$ cat config.mk
export PLATFORM = asap7
export DESIGN_NAME = multicycle_control_fsm_flat
export DESIGN_NICKNAME = d
export VERILOG_FILES = /design/src/rtl/multicycle_control_fsm_pkg.sv /design/src/rtl/multicycle_control_fsm_if.sv /design/src/rtl/multicycle_control_fsm_instr_decoder.sv /design/src/rtl/multicycle_control_fsm.sv /design/src/flat_wrapper.sv
export SDC_FILE = /design/constraint.sdc
export NUM_CORES = 1
export LEC_CHECK = 0
export BUFFER_PORTS_ARGS = -buffer_cell BUFx3_ASAP7_75t_R
export CAP_MARGIN = 40
export CORE_MARGIN = 3
export CORE_UTILIZATION = 49
export CORNER = TC
export CTS_CLUSTER_SIZE = 28
export DETAILED_ROUTE_END_ITERATION = 16
export GPL_TIMING_DRIVEN = 1
export HOLD_SLACK_MARGIN = 12.0
export PLACE_DENSITY = 0.78
export SLEW_MARGIN = 10
export SYNTH_ARGS = -nofsm -noshare
export SYNTH_HDL_FRONTEND = slang
export SYNTH_SLANG_ARGS = --single-unit
$ cat constraint.sdc
# times in ps, capacitances in fF
create_clock -name clk -period 300 [get_ports clk]
set_input_delay 30 -clock clk [delete_from_list [all_inputs] [get_ports clk]]
set_output_delay 30 -clock clk [all_outputs]
set_load 1 [all_outputs]
$ cat src/rtl/multicycle_control_fsm_pkg.sv
// Shared constants for the multi-cycle RV32I control sequencer: opcodes,
// state encoding and the datapath mux/ALU select encodings.
package multicycle_control_fsm_pkg;

    localparam logic [6:0] OP_LW  = 7'b0000011;
    localparam logic [6:0] OP_SW  = 7'b0100011;
    localparam logic [6:0] OP_R   = 7'b0110011;
    localparam logic [6:0] OP_I   = 7'b0010011;
    localparam logic [6:0] OP_BEQ = 7'b1100011;
    localparam logic [6:0] OP_JAL = 7'b1101111;

    typedef logic [3:0] state_t;

    localparam state_t S_FETCH    = 4'd0;
    localparam state_t S_DECODE   = 4'd1;
    localparam state_t S_MEMADR   = 4'd2;
    localparam state_t S_MEMREAD  = 4'd3;
    localparam state_t S_MEMWB    = 4'd4;
    localparam state_t S_MEMWRITE = 4'd5;
    localparam state_t S_EXECUTER = 4'd6;
    localparam state_t S_EXECUTEI = 4'd7;
    localparam state_t S_ALUWB    = 4'd8;
    localparam state_t S_BEQ      = 4'd9;
    localparam state_t S_JAL      = 4'd10;

    localparam logic [1:0] SRCA_PC    = 2'b00;
    localparam logic [1:0] SRCA_OLDPC = 2'b01;
    localparam logic [1:0] SRCA_RS1   = 2'b10;

    localparam logic [1:0] SRCB_RS2  = 2'b00;
    localparam logic [1:0] SRCB_IMM  = 2'b01;
    localparam logic [1:0] SRCB_FOUR = 2'b10;

    localparam logic [1:0] RES_ALUOUT    = 2'b00;
    localparam logic [1:0] RES_MEMDATA   = 2'b01;
    localparam logic [1:0] RES_ALURESULT = 2'b10;

    localparam logic [1:0] ALUOP_ADD   = 2'b00;
    localparam logic [1:0] ALUOP_SUB   = 2'b01;
    localparam logic [1:0] ALUOP_FUNCT = 2'b10;

    localparam logic [1:0] IMM_I = 2'b00;
    localparam logic [1:0] IMM_S = 2'b01;
    localparam logic [1:0] IMM_B = 2'b10;
    localparam logic [1:0] IMM_J = 2'b11;

    function automatic logic op_supported(input logic [6:0] op);
        return (op == OP_LW) || (op == OP_SW) || (op == OP_R) ||
               (op == OP_I) || (op == OP_BEQ) || (op == OP_JAL);
    endfunction

endpackage

$ cat src/rtl/multicycle_control_fsm_if.sv
// Control bundle between the sequencer (master) and the shared datapath (slave).
interface multicycle_control_fsm_if #(parameter int CNT_W = 32);
    import multicycle_control_fsm_pkg::*;

    // memReq stays high for the whole memory access; the access completes in
    // the cycle where memReady is sampled high while memReq is high.
    logic [6:0]       op;
    logic             zero;
    logic             memReady;
    logic             memReq;
    logic             adrSrc;
    logic             irWrite;
    logic             pcWrite;
    logic             regWrite;
    logic             memWrite;
    logic [1:0]       aluSrcA;
    logic [1:0]       aluSrcB;
    logic [1:0]       resultSrc;
    logic [1:0]       aluOp;
    logic [1:0]       immSrc;
    logic             illegalOp;
    logic [CNT_W-1:0] instret;
    state_t           state_dbg;

    modport master (
        input  op, zero, memReady,
        output memReq, adrSrc, irWrite, pcWrite, regWrite, memWrite,
               aluSrcA, aluSrcB, resultSrc, aluOp, immSrc, illegalOp,
               instret, state_dbg
    );

    modport slave (
        output op, zero, memReady,
        input  memReq, adrSrc, irWrite, pcWrite, regWrite, memWrite,
               aluSrcA, aluSrcB, resultSrc, aluOp, immSrc, illegalOp,
               instret, state_dbg
    );

endinterface

$ cat src/rtl/multicycle_control_fsm_instr_decoder.sv
// Opcode to immediate-format select for the immediate extender.
module multicycle_control_fsm_instr_decoder
    import multicycle_control_fsm_pkg::*;
(
    input  logic [6:0] op,
    output logic [1:0] imm_src
);

    always_comb begin
        imm_src = IMM_I;
        case (op)
            OP_SW:   imm_src = IMM_S;
            OP_BEQ:  imm_src = IMM_B;
            OP_JAL:  imm_src = IMM_J;
            default: imm_src = IMM_I;
        endcase
    end

endmodule

$ cat src/rtl/multicycle_control_fsm.sv
// Moore control sequencer for the multi-cycle RV32I core: steps each
// instruction through fetch/decode/execute/memory/writeback and counts retirements.
module multicycle_control_fsm
    import multicycle_control_fsm_pkg::*;
#(
    parameter int CNT_W = 32
) (
    input  logic                      clk,
    input  logic                      rst,
    multicycle_control_fsm_if.master  bus
);

    state_t           state_q, state_d;
    logic [CNT_W-1:0] instret_q, instret_d;
    logic             retire;

    logic       mem_req, adr_src, ir_write, pc_update, branch;
    logic       reg_write, mem_write, illegal;
    logic [1:0] alu_src_a, alu_src_b, result_src, alu_op;
    logic [1:0] imm_src;

    multicycle_control_fsm_instr_decoder u_instr_decoder (
        .op      (bus.op),
        .imm_src (imm_src)
    );

    always_ff @(posedge clk or posedge rst) begin
        if (rst) begin
            state_q   <= S_FETCH;
            instret_q <= '0;
        end else begin
            state_q   <= state_d;
            instret_q <= instret_d;
        end
    end

    always_comb begin
        state_d = state_q;
        retire  = 1'b0;
        case (state_q)
            S_FETCH:    if (bus.memReady) state_d = S_DECODE;
            S_DECODE: begin
                case (bus.op)
                    OP_LW, OP_SW: state_d = S_MEMADR;
                    OP_R:         state_d = S_EXECUTER;
                    OP_I:         state_d = S_EXECUTEI;
                    OP_BEQ:       state_d = S_BEQ;
                    OP_JAL:       state_d = S_JAL;
                    default:      state_d = S_FETCH;
                endcase
            end
            S_MEMADR:   state_d = (bus.op == OP_LW) ? S_MEMREAD : S_MEMWRITE;
            S_MEMREAD:  if (bus.memReady) state_d = S_MEMWB;
            S_MEMWB: begin
                state_d = S_FETCH;
                retire  = 1'b1;
            end
            S_MEMWRITE: begin
                if (bus.memReady) begin
                    state_d = S_FETCH;
                    retire  = 1'b1;
                end
            end
            S_EXECUTER, S_EXECUTEI: state_d = S_ALUWB;
            S_ALUWB, S_BEQ: begin
                state_d = S_FETCH;
                retire  = 1'b1;
            end
            S_JAL:      state_d = S_ALUWB;
            default:    state_d = S_FETCH;
        endcase
        instret_d = instret_q + {{(CNT_W-1){1'b0}}, retire};
    end

    always_comb begin
        mem_req    = 1'b0;
        adr_src    = 1'b0;
        ir_write   = 1'b0;
        pc_update  = 1'b0;
        branch     = 1'b0;
        reg_write  = 1'b0;
        mem_write  = 1'b0;
        illegal    = 1'b0;
        alu_src_a  = SRCA_PC;
        alu_src_b  = SRCB_RS2;
        result_src = RES_ALUOUT;
        alu_op     = ALUOP_ADD;
        case (state_q)
            S_FETCH: begin
                mem_req    = 1'b1;
                alu_src_b  = SRCB_FOUR;
                result_src = RES_ALURESULT;
                ir_write   = bus.memReady;
                pc_update  = bus.memReady;
            end
            S_DECODE: begin
                alu_src_a = SRCA_OLDPC;
                alu_src_b = SRCB_IMM;
                illegal   = !op_supported(bus.op);
            end
            S_MEMADR: begin
                alu_src_a = SRCA_RS1;
                alu_src_b = SRCB_IMM;
            end
            S_MEMREAD: begin
                mem_req = 1'b1;
                adr_src = 1'b1;
            end
            S_MEMWB: begin
                result_src = RES_MEMDATA;
                reg_write  = 1'b1;
            end
            S_MEMWRITE: begin
                mem_req   = 1'b1;
                adr_src   = 1'b1;
                mem_write = bus.memReady;
            end
            S_EXECUTER: begin
                alu_src_a = SRCA_RS1;
                alu_op    = ALUOP_FUNCT;
            end
            S_EXECUTEI: begin
                alu_src_a = SRCA_RS1;
                alu_src_b = SRCB_IMM;
                alu_op    = ALUOP_FUNCT;
            end
            S_ALUWB:    reg_write = 1'b1;
            S_BEQ: begin
                alu_src_a = SRCA_RS1;
                alu_op    = ALUOP_SUB;
                branch    = 1'b1;
            end
            S_JAL: begin
                alu_src_a = SRCA_OLDPC;
                alu_src_b = SRCB_FOUR;
                pc_update = 1'b1;
            end
            default: ;
        endcase
    end

    // Enables are gated by rst directly so nothing fires between rst rising and the next edge.
    assign bus.memReq    = mem_req;
    assign bus.adrSrc    = adr_src;
    assign bus.irWrite   = ir_write & ~rst;
    assign bus.pcWrite   = (pc_update | (branch & bus.zero)) & ~rst;
    assign bus.regWrite  = reg_write & ~rst;
    assign bus.memWrite  = mem_write & ~rst;
    assign bus.illegalOp = illegal & ~rst;
    assign bus.aluSrcA   = alu_src_a;
    assign bus.aluSrcB   = alu_src_b;
    assign bus.resultSrc = result_src;
    assign bus.aluOp     = alu_op;
    assign bus.immSrc    = imm_src;
    assign bus.instret   = instret_q;
    assign bus.state_dbg = state_q;

endmodule
$ cat src/flat_wrapper.sv
// flat-port wrapper written by rule: the top's interface ports become plain ports
module multicycle_control_fsm_flat import multicycle_control_fsm_pkg::*;
#(
    parameter int CNT_W = 32
)
  (clk, rst, bus_op, bus_zero, bus_memReady, bus_memReq, bus_adrSrc, bus_irWrite, bus_pcWrite, bus_regWrite, bus_memWrite, bus_aluSrcA, bus_aluSrcB, bus_resultSrc, bus_aluOp, bus_immSrc, bus_illegalOp, bus_instret, bus_state_dbg);
  multicycle_control_fsm_if #(.CNT_W(CNT_W)) bus_i ();
  input  logic clk;
  input  logic rst;
  input wire logic [$bits(bus_i.op)-1:0] bus_op;
  input wire logic [$bits(bus_i.zero)-1:0] bus_zero;
  input wire logic [$bits(bus_i.memReady)-1:0] bus_memReady;
  output wire logic [$bits(bus_i.memReq)-1:0] bus_memReq;
  output wire logic [$bits(bus_i.adrSrc)-1:0] bus_adrSrc;
  output wire logic [$bits(bus_i.irWrite)-1:0] bus_irWrite;
  output wire logic [$bits(bus_i.pcWrite)-1:0] bus_pcWrite;
  output wire logic [$bits(bus_i.regWrite)-1:0] bus_regWrite;
  output wire logic [$bits(bus_i.memWrite)-1:0] bus_memWrite;
  output wire logic [$bits(bus_i.aluSrcA)-1:0] bus_aluSrcA;
  output wire logic [$bits(bus_i.aluSrcB)-1:0] bus_aluSrcB;
  output wire logic [$bits(bus_i.resultSrc)-1:0] bus_resultSrc;
  output wire logic [$bits(bus_i.aluOp)-1:0] bus_aluOp;
  output wire logic [$bits(bus_i.immSrc)-1:0] bus_immSrc;
  output wire logic [$bits(bus_i.illegalOp)-1:0] bus_illegalOp;
  output wire logic [$bits(bus_i.instret)-1:0] bus_instret;
  output wire logic [$bits(bus_i.state_dbg)-1:0] bus_state_dbg;
  assign bus_i.op = bus_op;
  assign bus_i.zero = bus_zero;
  assign bus_i.memReady = bus_memReady;
  assign bus_memReq = bus_i.memReq;
  assign bus_adrSrc = bus_i.adrSrc;
  assign bus_irWrite = bus_i.irWrite;
  assign bus_pcWrite = bus_i.pcWrite;
  assign bus_regWrite = bus_i.regWrite;
  assign bus_memWrite = bus_i.memWrite;
  assign bus_aluSrcA = bus_i.aluSrcA;
  assign bus_aluSrcB = bus_i.aluSrcB;
  assign bus_resultSrc = bus_i.resultSrc;
  assign bus_aluOp = bus_i.aluOp;
  assign bus_immSrc = bus_i.immSrc;
  assign bus_illegalOp = bus_i.illegalOp;
  assign bus_instret = bus_i.instret;
  assign bus_state_dbg = bus_i.state_dbg;
  multicycle_control_fsm #(.CNT_W(CNT_W)) u_core (.clk(clk), .rst(rst), .bus(bus_i));
endmodule
==> impl_metrics.yaml, run 1 <==
floorplan:
  core.rowCount: 29
  die_h_um: 14.27
  design.core.area_um2: 64.27
  die_area_um2: 203.6
  start_util_pct: 52.13
  die_w_um: 14.27
  io_pins: 64
timing:
  setup_viol: 0
  max_slew_margin_pct: 69.64
  fin_worst_skew_ps: 6.167
  fin_crit_sh_pct: 97.35
  hold_viol: 0
  rsz0062_at_grt: "yes"
  fin_ws_ps: 7.950
  fmax_mhz: 3424
  worstMarginPinSlew_ps: 97.16
  slew_violations: 0
  min_period_ps: 292.0
yosys:
  synth.avg_cell_area_um2: 0.1396
  synthArstFlopShare_pct: 100.0
  synth_seq_cells: 36
  ys_seq_area_share_pct: 40.73
  ys_types: 33
  ys_warn_count: 1
  synth_area_um2: 33.51
  syn_inst: 240
  synth_ff_type: "DFFASRHQNx1"
power:
  peakVddDrop_mv: 3.459
  leakage_nw: 42.99
  power.density_nw_per_um2: 12350
final_layout:
  n_antenna_cell: 0
  multiInputGateArea_um2: 17.36
  regArea_um2: 13.65
  nets: 380
  utilization_pct: 70.67
  nFillCells: 381
  final_common_cell: "BUFx3"
  drive_above_1_share_pct: 42.16
  syn2layout_area_growth_pct: 35.55
  final_cell_mix: "91 x BUFx3, 39 x INVx1, 36 x DFFASRHQNx1, 36 x TIEHIx1"
setup_path:
  path_cells: "OR4x1, OR4x1, OR3x1, OR5x1, XNOR2x1"
  start_kind: "register"
  cp_max_fo: 5
  critPathCaptureType: "register"
  critical_path_class: "reg -> reg"
  required_ps: 336
  max_stage_delay_ps: 78
  path_common_cell: "OR4x1"
  critPathSlowestCell: "DFFASRHQNx1"
  crit_arrival_ps: 328
worst_hold_path:
  hp-class: "in -> async"
grt:
  grt_pass1_wl_mm: 1.303
  grt_util_all_layers_pct: 4.857
  grt_max_degree: 31
  grt_pass1_vias: 2568
  gr-total-overflow: 0
status:
  status: "complete, no violations"
clock_tree:
  cts_tree: "built"
  clock_sinks: 36
  numCtsBuffers: 5
  root_buffer: "BUFx2"
  h-tree-depth: 2
  clock_latency_ps: 53
  cts_buffer_depth: 2
  clk_pin_slew_ps: 36
route:
  drt_iter0_drc: 89
  vias: 2676
  ant_nets: 0
  drt_first_pass_iters: 4
  viasPerCell: 6.252
  drc: 0
  wl_um: 830
  wl_per_cell_um: 1.939
placed_design:
  gp_congestion: 0.5520
  port-buffer-count: 63
  dp_hpwl_um: 672.2
  post-place-ws_ps: 12.82
run:
  cap_violations: 0
synthesized netlist by cell type, types with 3 or more instances:
master,n,share of area (%)
AND2x2,5,1.3
AND3x1,17,4.4
AND4x1,6,1.8
AO21x1,6,1.6
BUFx2,4,0.87
DFFASRHQNx1,36,41
INVx1,40,5.2
NAND2x1,3,0.78
NOR2x1,8,2.1
OA21x2,5,1.5
OR2x2,8,2.1
OR3x1,19,5.0
OR4x1,22,6.7
OR5x1,7,2.4
XNOR2x1,7,3.7
XNOR2x2,22,11
final cells by class:
type,instances,share of cell area (%)
multi-input cells,152,38.23
flip-flops and latches,36,30.05
repair buffers,96,18.65
inverters,42,4.141
well taps,58,3.724
tie cells,36,3.467
clock buffers,7,1.573
clock inverters,1,0.1605
kinds of logic after synthesis:
family | synth area share (%)
AOI/OAI and AO/OA | 8.268
xor gates and xnor gates | 14.66
buffers and inverters | 8.268
DFF | 40.73
other | 0.1305
and+or+nand+nor | 27.94
state kept, by name, indices dropped and copies added (netlist names):
name / count
u_core.bus.instret: 32
u_core.bus.state_dbg: 4
metal layers:
layer	share of wire (%)	wire length, µm	track usage, %
M2	30	245	8.469
M3	48	402	9.581
M4	19	156	4.582
M5	3.0	25	1.192
M6	0	0	0
M7	0	0	0
worst max-delay path: cells and delay by family, from the launching register on:
family	cells	cell delay, ps
xor+xnor	1	14
flops	1	78
simple gates	4	182
final timing paths:
check / startpoint / end / slack (ps) / depth (start not counted)
setup / recovery: u_core.bus.instret[17] / u_core.bus.instret[30] / 8 / 5
hold / removal: rst / u_core.bus.instret[1] / 24 / 4
setup reg to reg: u_core.bus.instret[17] / u_core.bus.instret[30] / 8 / 5
hold reg to reg: u_core.bus.instret[31] / u_core.bus.instret[31] / 66 / 2
max in group asynchronous: rst / u_core.bus.state_dbg[0] / 175 / 5
min in group clk: bus_op[4] / u_core.bus.state_dbg[2] / 30 / 5
metrics by stage:
step                      cell area [µm²]  std cells  total power [W]  hold WS, ps  TNS [ps]
final                               45.42        428        0.0005609        24.37         0
after CTS                           44.69        422        0.0005430        21.90         0
after global placement              43.08        407        0.0004392        52.23         0
after global routing                45.42        428        0.0005853        22.85    -2.736
after floorplan                     35.04        275        0.0003464        51.82         0
after detailed placement            43.08        407        0.0004408        52.04         0
report_power, final:
group	switching [W]	internal, W	total, W
Combinational	0.000136	0.000171	0.000307
Clock	0.0000474	0.0000406	0.0000880
Sequential	0.0000174	0.000149	0.000166
what timing repair did:
action | CTS | global route
endpoints found under the hold margin | 7 | 0
hold buffers | 3 | 0
pin swaps | 1 | 0
setup endpoints to repair | 5 | 5
gates resized for setup | 6 | 5
gates cloned | 0 | 0
setup buffers | 4 | 6
(Power assumes the default switching activity.)
==> run 2: changes to the inputs <==
Settings changed: ABC_AREA set to 1, CORE_UTILIZATION 49 to 50, PLACE_DENSITY 0.78 to 0.79.
==> run 2 against run 1 <==
Sequential power shrank 17%. Global-route usage grew 0.22 points. Clock-buffer cell count is 1 lower. Sequential share of layout area down 1.7 points. Die area rose by 2.2%. Register-to-register slack got worse by 15 ps. The run now ends with setup timing unresolved. Maximum frequency decreased by 4.9%. Power fell by 7.5%. Cell count up 7.7%. Combinational power shrank 2%. Clock power down 6.0%. Routed wire length up 7.2%.
==> impl_metrics.yaml, run 2 <==
floorplan:
  die_h_um: 14.43
  start_util_pct: 52.39
  design.core.area_um2: 67.80
  core.rowCount: 30
  io_pins: 64
  die_w_um: 14.43
  die_area_um2: 208.2
route:
  drc: 0
  ant_nets: 0
  drt_iter0_drc: 113
  wl_um: 890
  viasPerCell: 6.069
  vias: 2798
  drt_first_pass_iters: 4
  wl_per_cell_um: 1.931
timing:
  worstMarginPinSlew_ps: 71.09
  hold_viol: 0
  max_slew_margin_pct: 77.78
  setup_viol: 13
  fin_crit_sh_pct: 102.4
  fin_ws_ps: -7.069
  fin_worst_skew_ps: 5.566
  fmax_mhz: 3257
  timing.hold.ws_ps: 16.99
  min_period_ps: 307.1
  rsz0062_at_grt: "yes"
  slew_violations: 0
setup_path:
  critPathSlowestCell: "DFFASRHQNx1"
  path_cells: "INVx6, NOR2x2, BUFx3, AND3x2, OAI21x1, BUFx6f, NOR3x2, INVx2, NOR2x1, XOR2x2"
  critical_path_class: "reg -> reg"
  rr_worst_depth: 10
  required_ps: 337
  crit_arrival_ps: 344
  crit_start: "u_core.bus.state_dbg[1]"
  critPathTopFamily: "flip-flops"
  timing.rr.start: "u_core.bus.state_dbg[1]"
  cp_max_fo: 5
  cp.depth: 10
  critPathCaptureType: "register"
  path_buf_inv: 4
  start_kind: "register"
  max_stage_delay_ps: 83
yosys:
  synthTopCellsByArea: "DFFASRHQNx1 38%, XOR2x2 12%, AND3x1 6.9%"
  synth.most_common_cell: "INVx1"
  yosys.area.top_type: "DFFASRHQNx1"
  ys_seq_area_share_pct: 38.42
  ys_warn_count: 1
  synth_ff_type: "DFFASRHQNx1"
  synth.avg_cell_area_um2: 0.1335
  synth_top_area_share_pct: 38.42
  syn_inst: 266
  synth_common_cells: "50 x INVx1, 36 x DFFASRHQNx1, 28 x AND3x1"
  synth_area_um2: 35.52
  synth_seq_cells: 36
  ys_types: 31
  synthArstFlopShare_pct: 100.0
placed_design:
  post_dp_cell_area_um2: 45.04
  gp_congestion: 0.5504
  port-buffer-count: 63
  dp_hpwl_um: 721.8
clock_tree:
  cts_tree: "built"
  h-tree-depth: 2
  root_buffer: "BUFx2"
  clk_pin_slew_ps: 35
  cts_buffer_depth: 2
  clock_latency_ps: 54
  clock_sinks: 36
  numCtsBuffers: 5
grt:
  grt_pass1_wl_mm: 1.369
  grt_pass1_vias: 2636
  grt_util_all_layers_pct: 5.081
  gr-total-overflow: 0
  grt_max_degree: 23
worst_hold_path:
  min_path_cells: 5
  hp-class: "in -> reg"
  min_from: "bus_memReady"
final_layout:
  regArea_um2: 13.65
  multiInputGateArea_um2: 19.64
  n_antenna_cell: 0
  drive_above_1_share_pct: 41.65
  nets: 411
  fin_area_um2: 48.22
  syn2layout_area_growth_pct: 35.75
  final_cell_mix: "85 x BUFx3, 47 x INVx1, 36 x DFFASRHQNx1, 36 x TIEHIx1"
  final_common_cell: "BUFx3"
  largest_reg_flops: 32
  nFillCells: 337
power:
  leakage_nw: 45.00
  peakVddDrop_mv: 4.254
  power.density_nw_per_um2: 10760
run:
  cap_violations: 0
status:
  status: "complete, but fails checks"
  violations: "setup timing"
run 2: cell count changes after synthesis, moves of 11 or more:
cell	delta
NAND2x1	+16
OR4x1	-18
NOR2x1	+19
XNOR2x2	-21
AND3x1	+11
XOR2x2	+26
run 2: power breakdown:
| group | switching, W | total, W | leakage, nW | internal [W] |
|---|---|---|---|---|
| registers | 0.0000110 | 0.000137 | 6.01 | 0.000126 |
| logic | 0.000139 | 0.000300 | 38.2 | 0.000161 |
| clock network | 0.0000513 | 0.0000827 | 0.784 | 0.0000314 |
| total | 0.000201 | 0.000519 | 45.0 | 0.000318 |
run 2: final timing paths:
check / end / slack [ps]
worst max-delay path: u_core.bus.instret[29] / -7
worst min-delay path: u_core.bus.state_dbg[2] / 17
worst max register to register: u_core.bus.instret[29] / -7
worst min register to register: u_core.bus.instret[27] / 66
max in group asynchronous: u_core.bus.instret[27] / 235
min in group asynchronous: u_core.bus.instret[6] / 28
run 2: cell families (layout without fill, tap and decap cells):
logic type	count (synthesis)	in the layout	share of synthesized area (%)
buffers and inverters	54	154	7.184
AOI/OAI and AO/OA	21	21	6.158
other	1	36	0.1232
xor gates and xnor gates	29	29	13.14
DFF	36	36	38.42
and+or+nand+nor	125	125	34.98
run 2: final cells by class:
class | instances | share of cell area [%]
Tap cell | 60 | 3.629
Multi-Input combinational cell | 175 | 40.73
Timing Repair Buffer | 92 | 17.18
Clock buffer | 6 | 1.119
Clock inverter | 2 | 0.3629
Tie cell | 36 | 3.266
Sequential cell | 36 | 28.30
Inverter | 54 | 5.413
run 2: repair_timing:
item,in CTS,in global routing
endpoints found under the hold margin,14,0
cloned,1,0
gates resized for setup,7,6
pin swaps,7,10
endpoints found under the setup margin,10,30
setup buffers,13,7
hold buffers,1,0
run 2: worst register-to-register path, stage delays in order (launching register included):
cell	delay, ps
DFFASRHQNx1	83
INVx6	16
NOR2x2	17
BUFx3	26
AND3x2	19
OAI21x1	18
BUFx6f	25
NOR3x2	22
INVx2	14
NOR2x1	14
XOR2x2	36
run 2: layer usage:
layer	wire [µm]	GRT usage (%)	vias to the layer above
M1	-	-	1060
M2	303	9.815	1527
M3	408	9.659	175
M4	142	4.055	36
M5	35	1.404	0
M6	0	0	0
M7	0	0	-
run 2: through the flow:
step                setup slack (ps)  std cells  total power [W]  util [%]  setup TNS [ps]
global placement               3.752        431        0.0003860     66.43               0
finish                        -7.069        461        0.0005189     71.12          -32.01
CTS                           -4.234        454        0.0005049     70.00          -21.66
global route                  -14.81        461        0.0005395     71.12          -232.1
detailed placement            -2.422        431        0.0003872     66.43          -2.526
floorplan                     -38.93        301        0.0002942         -          -668.8
==> run 3: changes to the inputs <==
Settings changed: CAP_MARGIN 40 to 5, PLACE_DENSITY 0.79 to 0.76.
Clock period 300 ps to 360 ps, I/O delays scaled along.
==> run 3 against run 2 <==
The flow now finishes without violations. Clock-buffer cell count increased by 1. Cell count decreased by 5.4%. Clock skew fell by 0.48 ps. First-iteration DRC count down 29%. Global-route usage decreased by 0.29 points. Sequential share of layout area rose by 1.8 points. Clock power fell by 19%. Sequential cell count unchanged. Combinational power is 37% lower. Critical path type is now reg -> out. Largest cell class unchanged.
==> impl_metrics.yaml, run 3 (same netlist as run 2, synthesis figures left out) <==
placed_design:
  gp_congestion: 0.5562
  post-place-ws_ps: 31.78
  placed_cells: 426
  dp_hpwl_um: 692
  port-buffer-count: 63
final_layout:
  nets: 386
  finalNonFillerCells: 436
  largest_reg_flops: 32
  final_common_cell: "BUFx3"
  drive_above_1_share_pct: 36.44
  n_antenna_cell: 0
  syn2layout_area_growth_pct: 27.63
  final_cell_mix: "65 x BUFx3, 50 x INVx1, 36 x DFFASRHQNx1, 36 x TIEHIx1, 28 x AND3x1"
setup_path:
  max_stage_delay_ps: 98
  critical_path_class: "reg -> out"
  cp_max_fo: 6
  path_buf_inv: 2
  path_common_cell: "AND2x2"
  start_kind: "register"
  critPathCaptureType: "primary output"
  critPathTopFamily: "simple AND/OR/NAND/NOR gates"
  path_cells: "AND2x2, AND2x2, INVx1, OR4x1, NOR2x1, BUFx3"
  crit_arrival_ps: 311
  critPathSlowestCell: "DFFASRHQNx1"
  required_ps: 324
timing:
  fin_tns_setup_ps: 0
  fin_ws_ps: 13.14
  slew_violations: 0
  setup_viol: 0
  fin_worst_skew_ps: 5.081
  fmax_mhz: 2883
  rsz0062_at_grt: "no"
  hold_viol: 0
  max_slew_margin_pct: 68.77
  fin_crit_sh_pct: 96.35
  min_period_ps: 346.9
  worstMarginPinSlew_ps: 99.95
clock_tree:
  cts.repair.resized: 0
  cts_setup_buffers: 0
  h-tree-depth: 2
  cts_tree: "built"
  clk_pin_slew_ps: 33
  clock_sinks: 36
  ctsHoldBuffers: 2
  clock_latency_ps: 53
  root_buffer: "BUFx2"
  cts_buffer_depth: 2
  numCtsBuffers: 5
status:
  status: "complete, no violations"
grt:
  grt_util_all_layers_pct: 4.792
  gr-total-overflow: 0
  grt_max_degree: 35
  grt_pass1_wl_mm: 1.287
  grt_pass1_vias: 2531
route:
  vias: 2593
  viasPerCell: 5.947
  ant_nets: 0
  drt_first_pass_iters: 4
  wl_um: 813
  wl_per_cell_um: 1.865
  drc: 0
  drt_iter0_drc: 80
floorplan:
  die_area_um2: 208.2
  io_pins: 64
  die_h_um: 14.43
  design.core.area_um2: 67.80
  core.rowCount: 30
  start_util_pct: 52.39
  die_w_um: 14.43
power:
  leakage_nw: 39.55
  power.density_nw_per_um2: 8296
  peakVddDrop_mv: 2.118
worst_hold_path:
  hp-class: "in -> async"
run:
  cap_violations: 0
[run 3: cell types whose count changed in the layout (fill, tap and decap cells not counted), moves of 2 or more]
cell and change:
BUFx3 -20, AND2x2 +5, AND2x4 -5, BUFx6f -4
INVx1 +3, INVx2 -2
[run 3: final cells by class]
cell class / instances / area, µm²
inverters: 54 / 2.552
repair buffers: 67 / 5.832
clock buffers: 7 / 0.6124
clock inverters: 1 / 0.08748
flip-flops and latches: 36 / 13.65
fillers: 371 / 22.47
well taps: 60 / 1.750
tie cells: 36 / 1.575
multi-input cells: 175 / 19.27
[run 3: worst reg2reg max path, stage by stage, from the launching register on]
cell and delay [ps]:
DFFASRHQNx1 99, INVx6 21, NOR2x2 17, NAND2x2 18, OAI21x1 18, OAI21x1 14
BUFx3 36, NOR3x2 32, INVx2 15, NOR2x1 16, XOR2x2 36
[run 3: path summary, 6_finish.rpt]
check                                   startpoint                 endpoint  slack, ps  cells after the start
max                        u_core.bus.state_dbg[2]            bus_illegalOp         13                      6
max in group asynchronous                      rst    u_core.bus.instret[9]        252                      5
min                                            rst  u_core.bus.state_dbg[2]         18                      4
min in group clk                         bus_op[5]  u_core.bus.state_dbg[0]         27                      4
max reg2reg                u_core.bus.state_dbg[2]   u_core.bus.instret[29]         24                     10
min reg2reg                 u_core.bus.instret[27]   u_core.bus.instret[27]         64                      1
[run 3: per-layer routing]
layer	routed length (µm)	track usage (%)
M2	273	9.186
M7	0	0
M5	41	1.822
M3	350	8.407
M6	0	0
M4	148	4.335
[run 3: stage by stage]
stage          hold slack, ps  total power, W  area, µm²  util, %
2_1_floorplan           63.53       0.0002452      37.05        -
3_3_place_gp            47.06       0.0003120      44.48    65.61
3_5_place_dp            47.28       0.0003122      44.48    65.61
4_1_cts                 17.03       0.0003791      45.33    66.86
5_1_grt                 16.79       0.0003932      45.33    66.86
6_report                17.77       0.0003761      45.33    66.86
[run 3: where the power goes]
| part | switching, W | internal [W] |
|---|---|---|
| Clock | 0.0000398 | 0.0000274 |
| Combinational | 0.0000941 | 0.0000943 |
| Sequential | 0.0000155 | 0.000105 |
